[src/rtl/mem_pkg.sv]
// rtl/mem_pkg.sv - shared types and defaults for the memory responder
package mem_pkg;

  typedef enum logic [1:0] {
    IDLE = 2'd0,
    WAIT = 2'd1,
    DONE = 2'd2
  } state_t;

  localparam int DEF_DATA_W  = 16;
  localparam int DEF_ADDR_W  = 8;
  localparam int DEF_LATENCY = 2;
  localparam int CNT_W       = 4;

endpackage

[src/rtl/memory_responder_array.sv]
// rtl/memory_responder_array.sv - word storage with one sync write and one sync read port
module memory_responder_array #(
  parameter int DATA_W = 16,
  parameter int ADDR_W = 8
) (
  input  logic              clk,
  input  logic              we,
  input  logic [ADDR_W-1:0] waddr,
  input  logic [DATA_W-1:0] wdata,
  input  logic              re,
  input  logic [ADDR_W-1:0] raddr,
  output logic [DATA_W-1:0] rdata
);

  localparam int DEPTH = 1 << ADDR_W;

  logic [DATA_W-1:0] mem [DEPTH];

  // Contents survive reset; only the owner's enables move data.
  always_ff @(posedge clk) begin
    if (we) mem[waddr] <= wdata;
    if (re) rdata <= mem[raddr];
  end

endmodule

[src/rtl/memory_responder.sv]
// rtl/memory_responder.sv - fixed-latency single-request memory responder
module memory_responder
  import mem_pkg::*;
#(
  parameter int DATA_W  = DEF_DATA_W,
  parameter int ADDR_W  = DEF_ADDR_W,
  parameter int LATENCY = DEF_LATENCY
) (
  input  logic              clk,
  input  logic              rst_n,
  input  logic              MemRead,
  input  logic              MemWrite,
  input  logic [ADDR_W-1:0] addr,
  input  logic [DATA_W-1:0] wdata,
  output logic [DATA_W-1:0] rdata,
  output logic              mem_ready,
  output logic              mem_busy,
  output logic              err
);

  localparam logic [CNT_W-1:0] LOAD = CNT_W'(LATENCY - 1);

  state_t            state, state_nxt;
  logic [CNT_W-1:0]  cnt, cnt_nxt;
  logic              accept, illegal;
  logic              op_rd;
  logic [ADDR_W-1:0] addr_q;
  logic [DATA_W-1:0] wdata_q;
  logic              rd_valid;
  logic              enter_done;
  logic              acc_rd;
  logic [ADDR_W-1:0] acc_addr;
  logic [DATA_W-1:0] acc_wdata;
  logic [DATA_W-1:0] arr_rdata;

  always_comb begin
    state_nxt = state;
    cnt_nxt   = cnt;
    accept    = 1'b0;
    illegal   = 1'b0;
    case (state)
      IDLE: begin
        if (MemRead ^ MemWrite) begin
          accept    = 1'b1;
          cnt_nxt   = LOAD;
          state_nxt = (LOAD == '0) ? DONE : WAIT;
        end else if (MemRead && MemWrite) begin
          illegal = 1'b1;
        end
      end
      WAIT: begin
        // Leave on the edge that brings the count down to zero.
        cnt_nxt = (cnt == '0) ? '0 : cnt - 1'b1;
        if (cnt <= CNT_W'(1)) state_nxt = DONE;
      end
      DONE:    state_nxt = IDLE;
      default: state_nxt = IDLE;
    endcase
  end

  // With LATENCY=1 the accepting edge is also the access edge, so bypass the latches.
  assign enter_done = (state_nxt == DONE) && (state != DONE) && rst_n;
  assign acc_rd     = (state == IDLE) ? MemRead : op_rd;
  assign acc_addr   = (state == IDLE) ? addr    : addr_q;
  assign acc_wdata  = (state == IDLE) ? wdata   : wdata_q;

  always_ff @(posedge clk or negedge rst_n) begin
    if (!rst_n) begin
      state    <= IDLE;
      cnt      <= '0;
      err      <= 1'b0;
      rd_valid <= 1'b0;
      op_rd    <= 1'b0;
      addr_q   <= '0;
      wdata_q  <= '0;
    end else begin
      state <= state_nxt;
      cnt   <= cnt_nxt;
      err   <= illegal;
      if (accept) begin
        op_rd   <= MemRead;
        addr_q  <= addr;
        wdata_q <= wdata;
      end
      if (enter_done && acc_rd) rd_valid <= 1'b1;
    end
  end

  memory_responder_array #(
    .DATA_W(DATA_W),
    .ADDR_W(ADDR_W)
  ) u_array (
    .clk  (clk),
    .we   (enter_done && !acc_rd),
    .waddr(acc_addr),
    .wdata(acc_wdata),
    .re   (enter_done && acc_rd),
    .raddr(acc_addr),
    .rdata(arr_rdata)
  );

  // Array output only moves on reads, so it already holds between reads.
  assign rdata     = rd_valid ? arr_rdata : '0;
  assign mem_ready = (state == DONE);
  assign mem_busy  = (state != IDLE);

endmodule

[config.mk]
export PLATFORM = asap7
export DESIGN_NAME = memory_responder
export DESIGN_NICKNAME = d
export VERILOG_FILES = /design/src/rtl/mem_pkg.sv /design/src/rtl/memory_responder_array.sv /design/src/rtl/memory_responder.sv
export SDC_FILE = /design/constraint.sdc
export NUM_CORES = 2
export LEC_CHECK = 0
export ABC_CLOCK_PERIOD_IN_PS = 800
export BUFFER_PORTS_ARGS = -buffer_cell BUFx3_ASAP7_75t_R
export CAP_MARGIN = 40
export CELL_PAD_IN_SITES_DETAIL_PLACEMENT = 1
export CELL_PAD_IN_SITES_GLOBAL_PLACEMENT = 1
export CORE_AREA = 1 1 71.1 71.3
export CORNER = BC
export CTS_CLUSTER_DIAMETER = 30
export CTS_CLUSTER_SIZE = 30
export DETAILED_ROUTE_END_ITERATION = 8
export DIE_AREA = 0 0 72.1 72.3
export GPL_ROUTABILITY_DRIVEN = 0
export PLACE_DENSITY = 0.88
export RECOVER_POWER = 25
export SLEW_MARGIN = 20
export SYNTH_ARGS = -nofsm -noshare
export SYNTH_HDL_FRONTEND = slang
export SYNTH_SLANG_ARGS = --single-unit
export TNS_END_PERCENT = 5
[constraint.sdc]
# times in ps, capacitances in fF
create_clock -name clk -period 800 [get_ports clk]
set_clock_uncertainty 5 [all_clocks]
set_input_delay 0 -clock clk [delete_from_list [all_inputs] [get_ports clk]]
set_output_delay 0 -clock clk [all_outputs]
set_load 2 [all_outputs]
==> impl_metrics.py <==
metrics = {
    "power": {
        "p_per_area_nw_per_um2": 10200,
        "pwr-share-clk_pct": 18.8,
        "p_comb_share_pct": 46.0,
        "p_int_mw": 17.8,
        "max-vdd-ir-drop_mv": 5.26,
        "netSwitchingPower_mw": 10.2,
        "seq_power_share_pct": 35.2,
        "p_leak_nw": 1940,
        "power_switching_share_pct": 36.5,
    },
    "synth": {
        "yosysTopAreaCellShare_pct": 44.5,
        "synthTopCellsByArea": "DFFHQNx1 45%, OA21x2 17%, NAND2x1 13%",
        "synth_cells": 19100,
        "yosysSeqAreaShare_pct": 45.0,
        "synthSimpleGateAreaFrac_pct": 17.4,
        "synth_cell_types": 37,
        "synthesis.area_um2": 2690,
        "synth_top_area_cell": "DFFHQNx1",
        "synth_comb_area_leader": "compound AO/OA/AOI/OAI gates",
        "ys_ff_latch": 4145,
        "synth_compound_area_share_pct": 31.7,
        "synthAdderAreaFrac_pct": 0,
        "syn_avg_cell_area_um2": 0.141,
        "yosys.area_share.xor_xnor_pct": 0.00596,
        "ys_warn_count": 1,
    },
    "floorplan": {
        "core_area_um2": 4920,
        "boundaryPins": 47,
        "die_h_um": 72.3,
        "start_util_pct": 54.8,
        "die_area_um2": 5210,
        "die_w_um": 72.1,
        "rows": 260,
    },
    "outcome": {
        "violations": "capacitance limit, slew limit",
        "outcome": "finished with violations",
    },
    "critical_path": {
        "rr_worst_depth": 12,
        "cp.arrival_ps": 816,
        "rr_endpoint": "u_array.rdata[10]",
        "rrSetupSlack_ps": 71,
        "cp-end-kind": "flip-flop",
        "cp.required_ps": 887,
        "worstSetupPathType": "reg -> reg",
        "cp-start-kind": "flip-flop",
        "cp_max_fo": 66,
        "r2r_start": "state[0]",
    },
    "timing": {
        "finalMaxSlewViolations": 188,
        "maxSlewHeadroom_pct": -22.9,
        "fin_crit_ps": 729,
        "clock.fmax_ghz": 1.37,
        "fin_setup_tns_ps": 0,
        "grt_setup_unrepaired": "false",
        "fin_crit_sh_pct": 91.1,
        "tightest_slew_ps": 393,
        "setup_viol": 0,
        "hold_violations": 0,
    },
    "drt": {
        "wl_m4_mm": 8.85,
        "drt_pass1_iterations": 7,
        "wire_per_inst_um": 3.65,
        "drt_wl_total_mm": 69.6,
        "vias_per_cell": 9.54,
        "drtIter0Drc": 3582,
        "drcViolationCount": 0,
        "ant_nets": 0,
        "vias": 182000,
        "m3WireLength_mm": 34.2,
        "wl_m2_mm": 25.2,
    },
    "min_path": {
        "min_path_type": "in -> reg",
        "hold_depth": 11,
        "holdPathEnd": "addr_q[7]",
        "hold_path_startpoint": "addr[7]",
    },
    "finish": {
        "mostFrequentLayoutCells": "4467 x OA21x2, 4122 x NAND2x1, 4112 x DFFHQNx1",
        "utilization_pct": 55.8,
        "area_growth_pct": 1.95,
        "antenna_cells": 0,
        "final_common_cell": "OA21x2",
        "drive_above_1_share_pct": 38.1,
        "final_nets": 18300,
    },
    "global_routing": {
        "grt_max_degree": 107,
        "grt_pass1_vias": 163000,
        "grt_overflow": 0,
        "grt_pass1_wl_mm": 101,
        "grt_usage_pct": 15.3,
    },
    "clock_network": {
        "cts_made_buffers": 160,
        "clk_pin_slew_ps": 27,
        "cts_resized": 0,
        "clk_latency_ps": 112,
        "cts_sinks": 4145,
        "ctsRootBufferMaster": "BUFx16f",
        "cts_max_level": 4,
        "cts_tree": "built",
        "cts_buffer_depth": 4,
    },
    "placed_design": {
        "portBuffers": 46,
        "dpl.hpwl_mm": 42.8,
    },
    "flow_run": {
        "drv_cap": 3,
    },
}
-- sequential cells by signal, summed over array words and instances (netlist names) --
signal and cells:
rd_valid 1, cnt 4, err 1, u_array.rdata 16, addr_q 8, wdata_q 16
state 2, op_rd 1, u_array.mem 4096
-- timing repair --
| item | 4_1_cts | 5_1_grt |
|---|---|---|
| hold buffers | 309 | 0 |
| setup buffers | 0 | 0 |
| hold endpoints to repair | 1510 | 0 |
-- cell families (layout without fill, tap and decap cells) --
logic type | count (synthesis) | after routing
compound gates | 7655 | 7655
xor+xnor | 1 | 1
buf+inv | 2026 | 1174
flops | 4145 | 4145
other cells | 1 | 33
simple gates | 5266 | 5266
-- worst max-delay path: stages, from the launching register on --
cell,delay (ps)
DFFASRHQNx1,58
AND2x2,69
INVx3,50
OR3x1,120
AND2x6,86
BUFx6f,40
BUFx6f,41
OAI22x1,15
OA21x2,21
OA31x2,24
OR4x1,24
AO22x1,37
OA31x2,30
-- power by group through the flow --
stage               logic [mW]  registers [mW]  clock network, mW
finish                    12.9            9.85               5.27
global route              13.2            9.88               5.44
CTS                       12.5            9.86               5.25
detailed placement        12.4            10.2                  0
global placement          12.3            10.1                  0
floorplan                 10.2            10.1                  0
-- through the flow --
stage | hold slack, ps | instance area (um^2) | std cells | setup WS (ps) | power (mW)
finish | 28.6 | 2740 | 19100 | 71.2 | 28.0
global placement | -1.84 | 2590 | 18200 | 195 | 22.4
detailed placement | -1.84 | 2660 | 18600 | 220 | 22.5
global route | 19.3 | 2740 | 19100 | 84.2 | 28.5
CTS | 0.0501 | 2750 | 19000 | 226 | 27.6
floorplan | -21.9 | 2690 | 19100 | 477 | 20.3
-- Yosys cell counts, drive strengths merged --
cell,number
AO21,1356
XOR2,1
OAI21,6
OR5,2
AND3,4
OR4,48
DFFASRHQN,33
OA31,172
AO221,6
AOI21,10
TIEHI,1
OR2,317
DFFHQN,4112
AND4,405
INV,18
OAI22,893
OA22,728
NOR2,66
NAND2,4125
AO22,13
AND2,18
BUF,2008
AOI211,1
OA222,3
OR3,281
OA21,4467
-- layer usage --
| layer | GRT usage, % | part of all wire (%) | vias up |
|---|---|---|---|
| M7 | 0.0390 | 0.029 | - |
| M6 | 0.00117 | 0.020 | 4 |
| M5 | 1.86 | 1.8 | 12 |
| M4 | 3.17 | 13 | 747 |
| M3 | 32.1 | 49 | 12000 |
| M2 | 37.2 | 36 | 105000 |
| M1 | - | - | 64200 |
-- how the worst max path moves through the flow --
| stage | from | endpoint | depth (start not counted) |
|---|---|---|---|
| after detailed placement | state[0] | u_array.rdata[6] | 13 |
| after CTS | state[0] | u_array.rdata[6] | 11 |
| after floorplan | state[0] | u_array.mem[35][10] | 13 |
| after global placement | state[0] | u_array.rdata[6] | 11 |
| after global routing | state[0] | u_array.rdata[11] | 13 |
| final | state[0] | u_array.rdata[10] | 12 |
-- final cells by class --
cell class	instances	area (um^2)
tie	33	1.44
fill	30600	2170
tap	782	22.8
clock inverter	7	1.66
multi-input combinational	12900	1320
clock buffer	171	70.3
timing repair buffer	978	113
inverter	18	0.816
sequential	4145	1210
Power figures use the tool's default switching activity.
